`config.mk`:
```
export PLATFORM = asap7
export DESIGN_NAME = ntt_butterfly
export DESIGN_NICKNAME = d
export VERILOG_FILES = /design/src/rtl/ntt_butterfly_pkg.sv /design/src/rtl/ntt_butterfly_reduce.sv /design/src/rtl/ntt_butterfly.sv
export SDC_FILE = /design/constraint.sdc
export NUM_CORES = 1
export LEC_CHECK = 0
export ABC_CLOCK_PERIOD_IN_PS = 2870
export BUFFER_PORTS_ARGS = -buffer_cell BUFx2_ASAP7_75t_R
export CAP_MARGIN = 25
export CORE_UTILIZATION = 45
export CORNER = WC
export DETAILED_ROUTE_END_ITERATION = 12
export SYNTH_ARGS = -nofsm -noshare
export SYNTH_HDL_FRONTEND = slang
export SYNTH_SLANG_ARGS = --single-unit
```
`constraint.sdc`:
```
# times in ps, capacitances in fF
create_clock -name clk -period 2870 [get_ports clk]
set_input_delay 574 -clock clk [delete_from_list [all_inputs] [get_ports clk]]
set_output_delay 574 -clock clk [all_outputs]
set_load 10 [all_outputs]
```
`src/rtl/ntt_butterfly_pkg.sv`:
```
// Shared NTT definitions: field constants for the Fermat prime 2^M+1,
// butterfly mode encoding and single-correction modular add/subtract.
package ntt_butterfly_pkg;

    localparam int M  = 16;
    localparam int DW = M + 1;
    localparam int PW = 2 * M + 1;

    localparam logic [DW-1:0] PRIME = {1'b1, {(M-1){1'b0}}, 1'b1};

    typedef enum logic {
        MODE_CT = 1'b0,
        MODE_GS = 1'b1
    } mode_e;

    // Both operands must already lie in [0, PRIME-1], so one correction suffices.
    function automatic logic [DW-1:0] add_mod(input logic [DW-1:0] a, input logic [DW-1:0] b);
        logic [DW:0] s;
        s = {1'b0, a} + {1'b0, b};
        if (s >= {1'b0, PRIME}) begin
            s = s - {1'b0, PRIME};
        end
        return s[DW-1:0];
    endfunction

    function automatic logic [DW-1:0] sub_mod(input logic [DW-1:0] a, input logic [DW-1:0] b);
        logic [DW:0] d;
        d = {1'b0, a} - {1'b0, b};
        if (a < b) begin
            d = d + {1'b0, PRIME};
        end
        return d[DW-1:0];
    endfunction

endpackage

```
`src/rtl/ntt_butterfly_reduce.sv`:
```
// Combinational reduction of a full (2M+1)-bit product modulo 2^M+1,
// folding the upper half back in with 2^M == -1.
module fermat_reduce
    import ntt_butterfly_pkg::*;
(
    input  logic [PW-1:0] prod,
    output logic [DW-1:0] res
);

    localparam int RW = M + 3;

    logic signed [RW-1:0] lo_s;
    logic signed [RW-1:0] hi_s;
    logic signed [RW-1:0] prime_s;
    logic signed [RW-1:0] r;

    // NOTE: every always_comb output gets a value on every path first, so no latch is inferred.
    always_comb begin
        lo_s    = signed'({3'b000, prod[M-1:0]});
        hi_s    = signed'({2'b00, prod[PW-1:M]});
        prime_s = signed'({2'b00, PRIME});
        r       = lo_s - hi_s;
        // r spans [-2^M, 2^M-1]; one correction in either direction lands in [0, p-1].
        if (r < 0) begin
            r = r + prime_s;
        end else if (r >= prime_s) begin
            r = r - prime_s;
        end
        res = r[DW-1:0];
    end

endmodule

```
`src/rtl/ntt_butterfly.sv`:
```
// Three-stage radix-2 NTT butterfly (Cooley-Tukey or Gentleman-Sande) over
// 2^M+1 with valid/ready flow control and a pass-through sideband tag.
module ntt_butterfly
    import ntt_butterfly_pkg::*;
#(
    parameter int TAG_W = 8
) (
    input  logic             clk,
    input  logic             rst_n,
    input  logic             in_valid,
    output logic             in_ready,
    input  logic             in_mode,
    input  logic [DW-1:0]    in_a,
    input  logic [DW-1:0]    in_b,
    input  logic [DW-1:0]    in_w,
    input  logic [TAG_W-1:0] in_tag,
    output logic             out_valid,
    input  logic             out_ready,
    output logic [DW-1:0]    out_x,
    output logic [DW-1:0]    out_y,
    output logic [TAG_W-1:0] out_tag
);

    logic en;

    logic             s1_valid_q, s1_valid_d;
    mode_e            s1_mode_q,  s1_mode_d;
    logic [TAG_W-1:0] s1_tag_q,   s1_tag_d;
    logic [PW-1:0]    s1_prod_q,  s1_prod_d;
    logic [DW-1:0]    s1_op_q,    s1_op_d;

    logic             s2_valid_q, s2_valid_d;
    mode_e            s2_mode_q,  s2_mode_d;
    logic [TAG_W-1:0] s2_tag_q,   s2_tag_d;
    logic [DW-1:0]    s2_t_q,     s2_t_d;
    logic [DW-1:0]    s2_op_q,    s2_op_d;

    logic             out_valid_q, out_valid_d;
    logic [DW-1:0]    out_x_q,     out_x_d;
    logic [DW-1:0]    out_y_q,     out_y_d;
    logic [TAG_W-1:0] out_tag_q,   out_tag_d;

    mode_e         mode_in;
    logic [DW-1:0] mul_a;
    logic [PW-1:0] mul_p;
    logic [DW-1:0] red_t;

    // The whole pipe advances together; a full, stalled output freezes every stage.
    assign en       = !out_valid_q || out_ready;
    assign in_ready = en;
    assign mode_in  = mode_e'(in_mode);

    // Stage 1: GS pre-add/subtract and the modular multiply operand select.
    always_comb begin
        mul_a = (mode_in == MODE_GS) ? sub_mod(in_a, in_b) : in_b;
        // Zero-extending to PW bits is exact: the largest product is 2^(2M).
        mul_p = {{M{1'b0}}, mul_a} * {{M{1'b0}}, in_w};

        s1_valid_d = s1_valid_q;
        s1_mode_d  = s1_mode_q;
        s1_tag_d   = s1_tag_q;
        s1_prod_d  = s1_prod_q;
        s1_op_d    = s1_op_q;
        if (en) begin
            s1_valid_d = in_valid;
            s1_mode_d  = mode_in;
            s1_tag_d   = in_tag;
            s1_prod_d  = mul_p;
            s1_op_d    = (mode_in == MODE_GS) ? add_mod(in_a, in_b) : in_a;
        end
    end

    fermat_reduce u_reduce (
        .prod (s1_prod_q),
        .res  (red_t)
    );

    // Stage 2: capture the reduced product alongside the carried operand.
    always_comb begin
        s2_valid_d = s2_valid_q;
        s2_mode_d  = s2_mode_q;
        s2_tag_d   = s2_tag_q;
        s2_t_d     = s2_t_q;
        s2_op_d    = s2_op_q;
        if (en) begin
            s2_valid_d = s1_valid_q;
            s2_mode_d  = s1_mode_q;
            s2_tag_d   = s1_tag_q;
            s2_t_d     = red_t;
            s2_op_d    = s1_op_q;
        end
    end

    // Stage 3: CT post-add/subtract; GS results are already complete.
    always_comb begin
        out_valid_d = out_valid_q;
        out_x_d     = out_x_q;
        out_y_d     = out_y_q;
        out_tag_d   = out_tag_q;
        if (en) begin
            out_valid_d = s2_valid_q;
            out_tag_d   = s2_tag_q;
            if (s2_mode_q == MODE_CT) begin
                out_x_d = add_mod(s2_op_q, s2_t_q);
                out_y_d = sub_mod(s2_op_q, s2_t_q);
            end else begin
                out_x_d = s2_op_q;
                out_y_d = s2_t_q;
            end
        end
    end

    // NOTE: sequential state uses non-blocking assignments so all stages update from pre-edge values.
    always_ff @(posedge clk or negedge rst_n) begin
        if (!rst_n) begin
            // NOTE: data registers are cleared too, not just valids, so visible outputs read 0 in reset.
            s1_valid_q  <= 1'b0;
            s1_mode_q   <= MODE_CT;
            s1_tag_q    <= '0;
            s1_prod_q   <= '0;
            s1_op_q     <= '0;
            s2_valid_q  <= 1'b0;
            s2_mode_q   <= MODE_CT;
            s2_tag_q    <= '0;
            s2_t_q      <= '0;
            s2_op_q     <= '0;
            out_valid_q <= 1'b0;
            out_x_q     <= '0;
            out_y_q     <= '0;
            out_tag_q   <= '0;
        end else begin
            s1_valid_q  <= s1_valid_d;
            s1_mode_q   <= s1_mode_d;
            s1_tag_q    <= s1_tag_d;
            s1_prod_q   <= s1_prod_d;
            s1_op_q     <= s1_op_d;
            s2_valid_q  <= s2_valid_d;
            s2_mode_q   <= s2_mode_d;
            s2_tag_q    <= s2_tag_d;
            s2_t_q      <= s2_t_d;
            s2_op_q     <= s2_op_d;
            out_valid_q <= out_valid_d;
            out_x_q     <= out_x_d;
            out_y_q     <= out_y_d;
            out_tag_q   <= out_tag_d;
        end
    end

    assign out_valid = out_valid_q;
    assign out_x     = out_x_q;
    assign out_y     = out_y_q;
    assign out_tag   = out_tag_q;

endmodule

```
==> Word level (Yosys, flattened, before mapping) <==
Index checks and enable logic that the tools add are counted.
{ "word_totals": {"reg_bits": 147, "latch_bits": 0, "ram_bits": 0, "romBits": 0, "input_bits": 64, "output_inout_bits": 44, "word_cells": 44, "memories": 0} }
{ "op_classes": {"add_sub_neg": 11, "n_mul": 1, "div_mod_pow": 0, "order_cmp": 6, "eq_ne": 0, "n_shift": 0, "muxes": 10, "bitwise_logic": 0, "n_reduce_logical": 2} }
{ "op_table": {"columns": ["cell", "count"], "rows": [
  ["$mux 17", 10],
  ["$add 17x17->17 const B", 3],
  ["$sub 17x17->17 const B", 3],
  ["$add 17x17->18", 2],
  ["$ge 18x17->1 const B", 2],
  ["$lt 17x17->1", 2],
  ["$sub 17x17->17", 2],
  ["$mul 17x17->33", 1],
  ["$ge 18x18->1 const B", 1],
  ["$lt 18x1->1 const B", 1],
  ["$sub 16x17->18", 1],
  ["$logic_not 1->1", 1],
  ["$logic_or 1x1->1", 1]
]} }

==> Logic depth before layout (Yosys ltp) <==
Gate-level depths: netlist (run 1).
{ "logic_depth": {"ltp_word": 5, "mapped_depth": 37, "depth_no_buf": 36} }

==> By module <==
A second synthesis (run 1) with hierarchy kept.
{ "unflattened": {"hier_cells": 2831, "area_unflattened_um2": 334.582} }
{ "by_module_without_submodules": {"columns": ["mod", "n_inst", "cells_each", "area_per_inst_um2"], "rows": [
  ["ntt_butterfly", 1, 2608, 309.840],
  ["fermat_reduce", 1, 223, 24.742]
]} }

==> Least setup slack after synthesis (run 1) <==
OpenSTA, ideal clock, no wires.
{ "synth_timing": {"kind": "input port to flip-flop", "start": "in in_a[0]", "end": "reg s1_prod_q[29]", "setup_ps": 38.8, "arrival_time_ps": 2326.7, "t_required_ps": 2831.2, "path_slack_ps": 504.5, "cell_stages": 36, "cell_sequence": "BUFx2 -> NOR2x1 -> FAx1 -> MAJx2 -> AO221x1 -> AO222x2 -> AND2x2 -> AO221x1 -> AND4x1 -> OR4x1 -> OR4x1 -> OA31x2 -> XNOR2x2 -> XNOR2x1 -> AOI21x1 -> BUFx2 -> BUFx2 -> AND2x2 -> FAx1 -> INVx1 -> FAx1 -> INVx1 -> FAx1 -> INVx1 -> FAx1 -> INVx1 -> FAx1 -> INVx1 -> FAx1 -> XOR2x2 -> NAND2x1 -> OR3x1 -> OA211x2 -> OA21x2 -> OA211x2 -> AOI221x1"} }
{ "synth_between": {"elab_chain_len": 5, "elab_cells_between_ends": 6, "classes_between": "add/sub: 2; mul: 1; order compare: 1; mux: 2"} }
{ "synth_lines": {"columns": ["element", "line", "text"], "rows": [
  ["start, declared", "ntt_butterfly.sv:13", "input logic [DW-1:0] in_a,"],
  ["$sub 17x17->17", "ntt_butterfly_pkg.sv:28", "d = {1'b0, a} - {1'b0, b};"],
  ["$add 17x17->17", "ntt_butterfly_pkg.sv:30", "d = d + {1'b0, PRIME};"],
  ["$mux 17 *", "ntt_butterfly_pkg.sv:29", "if (a < b) begin"],
  ["$mux 17 *", "ntt_butterfly.sv:55", "mul_a = (mode_in == MODE_GS) ? sub_mod(in_a, in_b) : in_b;"],
  ["$mul 17x17->33 *", "ntt_butterfly.sv:57", "mul_p = {{M{1'b0}}, mul_a} * {{M{1'b0}}, in_w};"],
  ["end signal, assigned", "ntt_butterfly.sv:135", "s1_prod_q <= s1_prod_d;"],
  ["end, declared", "ntt_butterfly.sv:29", "logic [PW-1:0] s1_prod_q, s1_prod_d;"]
]} }
Mark *: on every way between the ends. The rest lies on a longest branch, timed or not.
A chain may end at the register's enable or synchronous reset.

==> Worst setup path in the final report (run 1) <==
{ "layout_timing": {"start": "in in_b[0]", "end": "reg s1_prod_q[29]"} }
{ "layout_between": {"elab_chain_len": 5, "elab_cells_between_ends": 6, "classes_between": "add/sub: 2; mul: 1; order compare: 1; mux: 2"} }
{ "layout_lines": {"columns": ["element", "line", "text"], "rows": [
  ["start, declared", "ntt_butterfly.sv:14", "input logic [DW-1:0] in_b,"],
  ["$sub 17x17->17", "ntt_butterfly_pkg.sv:28", null],
  ["$add 17x17->17", "ntt_butterfly_pkg.sv:30", null],
  ["$mux 17", "ntt_butterfly_pkg.sv:29", null],
  ["$mux 17 *", "ntt_butterfly.sv:55", null],
  ["$mul 17x17->33 *", "ntt_butterfly.sv:57", null]
]} }
Marks and branches as above.

==> reports/metrics.yaml, run 1 <==
clocking:
  numCtsBuffers: 17
  cts_tree: "done"
  clock_sinks: 147
  clk_pin_slew_worst_paths_ps: 19
  clock_latency_ps: 116
  cts.hold.buffers_added: 0
  cts_root_buf: "BUFx8"
  cts_resized: 0
  cts.path.max_buffers: 2
  post-cts-setup-buffers: 0
  cts_max_level: 4
job:
  drv_cap: 0
synthesis:
  netlist_area_um2: 312.6
  avgSynthCellArea_um2: 0.1196
  syn_inst: 2614
  ys.flop_type: "DFFASRHQNx1"
  synthArstFlopShare: 1.000
  ys_seq_area_frac: 0.1783
  synth_cell_type_count: 51
  yosysWarnings: 1
  ys_seq_elements: 147
finish:
  layout_commonest_cell: "INVx1"
  drive_above_1_share: 0.3830
  antenna_cells: 0
  fillCellCount: 3663
  area_growth_pct: 6.627
  fin_nets: 3087
  fin_cells: 3037
  final_cell_mix: "INVx1 (514), AND2x2 (336), FAx1 (242)"
critical_path:
  r2r_end: "out_y[15]"
  cp-end-kind: "flop"
  r2r_start: "s2_op_q[0]"
  crit_top_cell: "FAx1"
  crit_slowest_cell: "FAx1"
  rr_worst_depth: 32
  criticalPathCategory: "primary input to flop"
  rrSetupSlack_ps: 1430
  cp_slowest_stage_delay_ps: 158
  required_ps: 2936
  cp.arrival_ps: 2454
  startpoint_type: "primary input"
  cp_max_fo: 17
global_routing:
  grtUsageTotal: 0.09721
  grt_pass1_wl_mm: 10.29
  grt_overflow: 0
  grt_pass1_vias: 20299
  grt_max_degree: 77
sta:
  skew_ps: 11.54
  tightest_slew_ps: 273.6
  finalSetupTns_ps: 0
  fin_crit_ps: 2387
  rsz0062_at_grt: "no"
  final-hold-violation-count: 0
  setup_viol: 0
  slew-limit-headroom: 0.1449
  fmax_ghz: 0.4189
  drv_slew: 0
  period_share: 0.8318
route:
  firstDrtPassIters: 6
  m3RoutedLength_mm: 3.341
  wirelength_mm: 6.332
  drc_errors: 0
  viasPerCell: 6.892
  ant_nets: 0
  post_drt_wl_per_cell_um: 2.085
  m4_length_um: 413
  drt_iter0_markers: 483
  routed.top_layer: "M5"
  wirelength_m2_mm: 2.476
  vias: 20930
floorplanning:
  rows: 97
  fp.coreArea_um2: 688.7
  fp.dieW_um: 28.36
  pin_count: 108
  die_area_um2: 804.1
  die_h_um: 28.36
  start_util: 0.4539
outcome:
  status: "finished clean"
placed_design:
  place_congestion: 0.5962
  hpwl_mm: 5.247
  dp.cells: 3005
  port-buffer-count: 107
hold_path:
  hold_start: "s2_valid_q"
  min_to: "out_valid"
  hold_depth: 1
  hold_class: "flop to flop"
## worst max path at each step
| stage | end | slack (ps) | cells past startpoint | from |
|---|---|---|---|---|
| finish | s1_prod_q[29] | 483 | 34 | in_b[0] |
| global route | s1_prod_q[29] | 406 | 33 | in_b[0] |
| CTS | s1_prod_q[29] | 489 | 34 | in_b[0] |
| detailed placement | s1_prod_q[29] | 380 | 34 | in_b[0] |
| global placement | s1_prod_q[29] | 405 | 34 | in_b[0] |
| floorplan | s1_prod_q[29] | 504 | 36 | in_a[0] |
## routing by layer
| layer | vias up | track usage |
|---|---|---|
| M7 | - | 0 |
| M1 | 7745 | - |
| M3 | 897 | 0.2107 |
| M6 | 0 | 0 |
| M4 | 100 | 0.01250 |
| M5 | 0 | 0.01551 |
| M2 | 12188 | 0.2317 |
## state kept, by name, indices dropped and copies added (netlist names)
name / count
out_tag: 8
out_valid: 1
out_x: 17
out_y: 17
s1_mode_q: 1
s1_op_q: 17
s1_prod_q: 33
s1_tag_q: 8
s1_valid_q: 1
s2_mode_q: 1
s2_op_q: 17
s2_t_q: 17
s2_tag_q: 8
s2_valid_q: 1
## cells by family after synthesis
| logic type | synth area share |
|---|---|
| flip-flops | 0.1783 |
| XOR/XNOR | 0.1457 |
| other | 0.0001399 |
| AO/OA/AOI/OAI | 0.1381 |
| buffers and inverters | 0.1022 |
| adder cells (fa/ha/maj) | 0.2012 |
| AND/OR/NAND/NOR | 0.2343 |
## cell type report
type	count	area (µm²)	area share
Multi-Input combinational cell	1824	224.9	0.6747
Timing Repair Buffer	123	9.200	0.02760
Clock buffer	23	6.240	0.01872
Tie cell	147	6.430	0.01929
Clock inverter	9	0.8311	0.002493
Inverter	521	22.92	0.06876
Sequential cell	147	55.72	0.1672
Tap cell	243	7.086	0.02126
## cells in the mapped netlist, types with 40 or more instances
master       number  area, µm²
AND2x2          336      29.39
AND3x1           82      7.173
AO21x1          112      9.798
AOI21x1          61      7.115
BUFx2           116      8.456
DFFASRHQNx1     147      55.72
FAx1            242      49.40
INVx1           517      22.61
MAJx2           103      13.52
NAND2x1         183      16.01
NOR2x1           73      6.386
OA211x2          50      5.832
OA21x2           62      6.328
OR2x2            57      4.986
OR3x1            40      3.499
XNOR2x2         176      28.23
XOR2x2           95      15.24
## stage by stage
| stage | setup WS (ps) | util | hold WS, ps | instance area (µm²) |
|---|---|---|---|---|
| after global routing | 405.5 | 0.4840 | 75.64 | 333.3 |
| after CTS | 489.1 | 0.4840 | 75.22 | 333.3 |
| final | 482.6 | 0.4840 | 71.84 | 333.3 |
| after floorplan | 504.5 | - | 77.09 | 319.0 |
| after detailed placement | 379.6 | 0.4737 | 82.50 | 326.3 |
| after global placement | 405.1 | 0.4737 | 79.52 | 326.3 |
## worst max-delay path: cells and delay by family
kind | cells | cell delay [ps]
AOI/OAI and AO/OA | 6 | 296
xor gates and xnor gates | 4 | 252
adders and majority gates | 8 | 619
buffers and inverters | 7 | 213
and+or+nand+nor | 9 | 486
Power of run 1 is left out: the tool's default activity adds up to more than one toggle a clock period on the data nets, which glitch-free logic cannot reach.
==> inputs of run 2 (changes only) <==
- ABC_CLOCK_PERIOD_IN_PS: 2870 -> 1965
- PLACE_DENSITY: default -> 0.66
- clock period: 2870 -> 1965 ps (I/O delays scaled with it)
==> run 2 against run 1 <==
- worst setup slack got worse by 470 ps
- via count up 7.9%
- utilization rose by 4.1 points
- global-route usage increased by 0.23 points
- die area did not move
- design area increased by 8.6%
- clock skew is 1.9 ps lower
- first-iteration DRC count down 2.9%
- final cell count increased by 11%
- critical endpoint unchanged
- largest cell class unchanged
- highest routed layer unchanged
==> reports/metrics.yaml, run 2 (synthesis gave the netlist of run 1 again) <==
hold_path:
  hold_class: "flop to flop"
global_routing:
  grt_pass1_vias: 21703  # +6.9%
  grt_pass1_wl_mm: 10.61  # +3.1%
  grt_max_degree: 96  # +25%
  grtUsageTotal: 0.09948  # +0.002263
  grt_overflow: 0  # unchanged
sta:
  skew_ps: 9.615  # -1.927 ps
  finalSetupTns_ps: 0  # unchanged
  fmax_ghz: 0.5119
  drv_slew: 0  # unchanged
  tightest_slew_ps: 255.6  # -18.06 ps
  setup_viol: 0  # unchanged
  fin_crit_ps: 1953
  final-hold-violation-count: 0  # unchanged
  rsz0062_at_grt: "yes"
  period_share: 0.9941
  slew-limit-headroom: 0.2014  # +0.05644
critical_path:
  required_ps: 2030  # -906 ps
  cp_slowest_stage_delay_ps: 80  # -77 ps
  crit_slowest_cell: "FAx1"
  crit_top_cell: "FAx1"
  worst-path-buf-inv: 8  # +1
  rrSetupSlack_ps: 507  # -923 ps
  cp.arrival_ps: 2018  # -435 ps
  cp-end-kind: "flop"
  criticalPathCategory: "primary input to flop"
  cp_max_fo: 5  # -12
  startpoint_type: "primary input"
  crit_family: "compound AO/OA/AOI/OAI gates"
clocking:
  clock_sinks: 147  # unchanged
  cts_root_buf: "BUFx8"
  cts_tree: "done"
  clk_pin_slew_worst_paths_ps: 19  # about the same
  cts.path.max_buffers: 2  # unchanged
  clock_latency_ps: 115  # about the same
  numCtsBuffers: 17  # unchanged
  cts_max_level: 4  # unchanged
  cts.hold.buffers_added: 0  # unchanged
route:
  drt_iter0_markers: 469  # -2.9%
  vias: 22588  # +7.9%
  post_drt_wl_per_cell_um: 1.929  # -7.5%
  firstDrtPassIters: 4  # -2
  drc_errors: 0  # unchanged
  m3RoutedLength_mm: 3.447  # +3.2%
  wirelength_m2_mm: 2.385  # -3.7%
  ant_nets: 0  # unchanged
  viasPerCell: 6.687  # -3.0%
  wirelength_mm: 6.516  # +2.9%
  m4_length_um: 523  # +27%
finish:
  area_growth_pct: 15.76
  drive_above_1_share: 0.4552  # +0.07222
  largest_register: "s1_prod_q"
  final_cell_mix: "INVx1 (508), BUFx2 (391), AND2x2 (331)"
  fin_nets: 3428  # +11%
  layout_commonest_cell: "INVx1"
  antenna_cells: 0  # unchanged
  largest_reg_flops: 33  # unchanged
  fin_util: 0.5254  # +0.04145
placed_design:
  port-buffer-count: 107  # unchanged
  hpwl_mm: 5.482  # +4.5%
  place_congestion: 0.6130  # +2.8%
outcome:
  status: "finished clean"
floorplanning:
  fp.coreArea_um2: 688.7  # unchanged
  start_util: 0.4539  # unchanged
  rows: 97  # unchanged
  die_area_um2: 804.1  # unchanged
  pin_count: 108  # unchanged
  die_h_um: 28.36  # unchanged
  fp.dieW_um: 28.36  # unchanged
job:
  drv_cap: 0  # unchanged
[run 2: cell types whose count changed in the layout (fill, tap and decap cells not counted), sizes merged]
cell | before | now
BUF | 146 | 488
CKINVDC | 0 | 1
INV | 530 | 528
[run 2: path summary, 6_finish.rpt]
check / end / depth (start not counted) / from
setup / recovery: s1_prod_q[29] / 37 / in_b[0]
hold / removal: s2_tag_q[1] / 1 / s1_tag_q[1]
setup reg to reg: out_y[15] / 32 / s2_op_q[0]
hold reg to reg: s2_tag_q[1] / 1 / s1_tag_q[1]
max in group asynchronous: s1_prod_q[9] / 2 / rst_n
min in group asynchronous: out_y[12] / 1 / rst_n
[run 2: repair_timing]
action                                  4_1_cts  5_1_grt
gates cloned                                  0        1
pin swaps                                    18       63
endpoints found under the setup margin       14       15
setup buffers                                 7       24
gates resized for setup                       3       47
[run 2: cell type report]
type,instances,area [µm²]
inverter,521,23.05
clock inverter,8,0.9623
clock buffer,24,6.517
timing repair buffer,464,36.45
tie,147,6.430
fill,3609,326.9
tap,243,7.086
sequential,147,55.72
multi-input combinational,1824,225.7
[run 2: layer usage]
| layer | up-vias | global-route usage | part of all wire |
|---|---|---|---|
| M1 | 8430 | - | - |
| M2 | 12911 | 0.2320 | 0.37 |
| M3 | 1117 | 0.2161 | 0.53 |
| M4 | 130 | 0.01365 | 0.080 |
| M5 | 0 | 0.01980 | 0.025 |
| M6 | 0 | 0 | 0 |
| M7 | - | 0 | 0 |
[run 2: per-stage QoR]
step           instance area (µm²)  setup slack (ps)  hold slack [ps]  cells
6_report                     361.9             11.53            78.21   3378
5_1_grt                      361.9            -41.31            81.29   3378
4_1_cts                      358.4             10.05            78.99   3353
3_5_place_dp                 350.3            -148.5            79.25   3314
3_3_place_gp                 350.3            -135.9            79.75   3314
2_1_floorplan                319.8            -150.2            77.09   2760
Power of run 2 is left out for the same reason.
==> inputs of run 3 (changes only) <==
- ABC_AREA: default -> 1
- ABC_CLOCK_PERIOD_IN_PS: 1965 -> 2030
- PLACE_DENSITY: 0.66 -> default
- clock period: 1965 -> 2030 ps (I/O delays scaled with it)
==> run 3 against run 2 <==
- first-iteration DRC count fell by 4.7%
- sequential share of layout area is 0.96 points higher
- worst setup slack gained 67 ps
- worst hold slack better by 3.3 ps
- final cell count decreased by 3.2%
- utilization decreased by 2.4 points
- routed wire length grew 2.5%
- clock skew up 6.9 ps
==> reports/metrics.yaml, run 3 <==
outcome:
  status: "finished clean"
placed_design:
  place_congestion: 0.6098  # -0.52%
  dp_slack_ps: -34.40  # +114.1 ps
  port-buffer-count: 107  # unchanged
  hpwl_mm: 5.687  # +3.7%
clocking:
  numCtsBuffers: 17  # unchanged
  cts_tree: "done"
  cts.path.max_buffers: 2  # unchanged
  cts_root_buf: "BUFx8"
  cts_max_level: 4  # unchanged
  clock_sinks: 147  # unchanged
  cts.hold.buffers_added: 0  # unchanged
  clock_latency_ps: 120  # +5 ps
  clk_pin_slew_worst_paths_ps: 19  # about the same
route:
  drt_iter0_markers: 447  # -4.7%
  post_drt_wl_per_cell_um: 2.043  # +5.9%
  wirelength_mm: 6.680  # +2.5%
  ant_nets: 0  # unchanged
  viasPerCell: 6.684  # about the same
  vias: 21857  # -3.2%
  firstDrtPassIters: 6  # +2
  drc_errors: 0  # unchanged
finish:
  largest_register: "s1_prod_q"
  drive_above_1_share: 0.2829  # -0.1723
  final_cell_mix: "INVx1 (600), NOR2x1 (276), AND2x2 (276)"
  largest_reg_flops: 33  # unchanged
  area_growth_pct: 9.867
  layout_commonest_cell: "INVx1"
  fin_nets: 3323  # -3.1%
  antenna_cells: 0  # unchanged
synthesis:
  synthXorXnorAreaFrac: 0.1140  # -0.03170
  synth-compound-area-share: 0.1759  # +0.03779
  netlist_area_um2: 310.0  # -0.83%
  ys_seq_elements: 147  # unchanged
  synth_fa_ha_area_frac: 0.1657  # -0.03556
  synth_commonest_cells: "INVx1 (603), AND2x2 (276), NOR2x1 (276)"
  ys.flop_type: "DFFASRHQNx1"
  synth_comb_area_leader: "simple AND/OR/NAND/NOR gates"
  synth_simple_gate_area_frac: 0.2518  # +0.01748
  syn_inst: 2727  # +4.3%
  synth_top_cell_area_share: 0.1797  # +0.001492
  avgSynthCellArea_um2: 0.1137  # -4.9%
  synth_area_leaders: "DFFASRHQNx1 (18%), FAx1 (16%), XOR2x2 (9.4%), INVx1 (8.5%), AND2x2 (7.8%)"
  synthArstFlopShare: 1.000  # unchanged
  yosysMostFrequentCell: "INVx1"
  netlist.top_cell.by_area: "DFFASRHQNx1"
  yosysWarnings: 1  # unchanged
  synth_cell_type_count: 41  # -20%
  ys_seq_area_frac: 0.1797  # +0.001492
sta:
  fin_crit_ps: 1951
  final-hold-violation-count: 0  # unchanged
  slew-limit-headroom: 0.1927  # -0.008692
  tightest_slew_ps: 258.3  # +2.781 ps
  rsz0062_at_grt: "no"
  skew_ps: 16.55  # +6.936 ps
  fmax_ghz: 0.5126
  period_share: 0.9611
  setup_ws_ps: 79.01  # +67.48 ps
  setup_viol: 0  # unchanged
  drv_slew: 0  # unchanged
global_routing:
  grt_max_degree: 79  # -18%
  grt_overflow: 0  # unchanged
  grtUsageTotal: 0.1033  # +0.003871
  grt_pass1_wl_mm: 10.76  # +1.3%
  grt_pass1_vias: 21006  # -3.2%
critical_path:
  worst-path-buf-inv: 8  # unchanged
  cp-end-kind: "flop"
  criticalPathCategory: "primary input to flop"
  cp-startpoint: "in_a[0]"
  r2r_start: "s2_op_q[0]"
  cp.arrival_ps: 2015  # -3 ps
  startpoint_type: "primary input"
  required_ps: 2094  # +64 ps
  cp_slowest_stage_delay_ps: 133  # +53 ps
  cp_max_fo: 4  # -1
  crit_slowest_cell: "FAx1"
  crit_family: "adder cells"
floorplanning:
  fp.dieW_um: 28.25  # -0.38%
  start_util: 0.4567  # +0.002797
  die_area_um2: 797.9  # -0.77%
  fp.coreArea_um2: 678.8  # -1.4%
  rows: 96  # -1.0%
  pin_count: 108  # unchanged
  die_h_um: 28.25  # -0.38%
job:
  drv_cap: 0  # unchanged
hold_path:
  hold_class: "flop to flop"
  hold_start: "out_x[6]"
-- run 3: final timing paths --
| kind | slack (ps) | endpoint | depth (start not counted) |
|---|---|---|---|
| max in group asynchronous | 1508 | out_tag[5] | 2 |
| worst min-delay path | 81 | out_x[6] | 1 |
| worst min register to register | 81 | out_x[6] | 1 |
| min in group asynchronous | 311 | s2_t_q[14] | 1 |
| worst max-delay path | 79 | s1_prod_q[31] | 37 |
| worst max register to register | 695 | out_y[15] | 32 |
-- run 3: worst reg2reg max path: cells and delay by family, from the launching register on --
kind / cells / stage delay [ps]
simple gates: 10 / 356
compound gates: 11 / 371
fa+ha+maj: 7 / 320
flops: 1 / 115
buf+inv: 4 / 130
-- run 3: kinds of logic (layout without fill, tap and decap cells) --
family	Yosys count	after routing
and+or+nand+nor	862	862
buffers and inverters	723	879
AOI/OAI and AO/OA	517	517
adders and majority gates	257	257
xor gates and xnor gates	220	220
DFF	147	147
other	1	147
-- run 3: timing repair --
item | 4_1_cts | 5_1_grt
endpoints found under the setup margin | 0 | 7
resized for setup | 0 | 3
setup buffers | 0 | 5
-- run 3: area by class of cell --
type,count,area (µm²)
clock inverters,12,1.837
inverters,620,27.50
fillers,3788,338.2
tie cells,147,6.430
repair buffers,228,17.18
multi-input cells,1856,219.3
clock buffers,19,5.584
flip-flops and latches,147,55.72
well taps,241,7.028
-- run 3: stage by stage --
step                      std cells  TNS (ps)  hold slack, ps    util  instance area [µm²]
after global routing           3270         0           84.84  0.5017                340.6
after CTS                      3265         0           82.90  0.5011                340.2
final                          3270         0           81.49  0.5017                340.6
after floorplan                2873         0           78.67       -                316.4
after global placement         3234    -117.6           81.89  0.4902                332.7
after detailed placement       3234    -262.4           83.05  0.4902                332.7
-- run 3: metal layers --
layer	track usage	routed length, µm	up-vias
M7	0	0	-
M6	0	2	0
M5	0.01583	119	2
M4	0.01975	583	88
M3	0.2176	3415	1102
M2	0.2482	2559	12474
M1	-	-	8191
Power of run 3 is left out for the same reason.
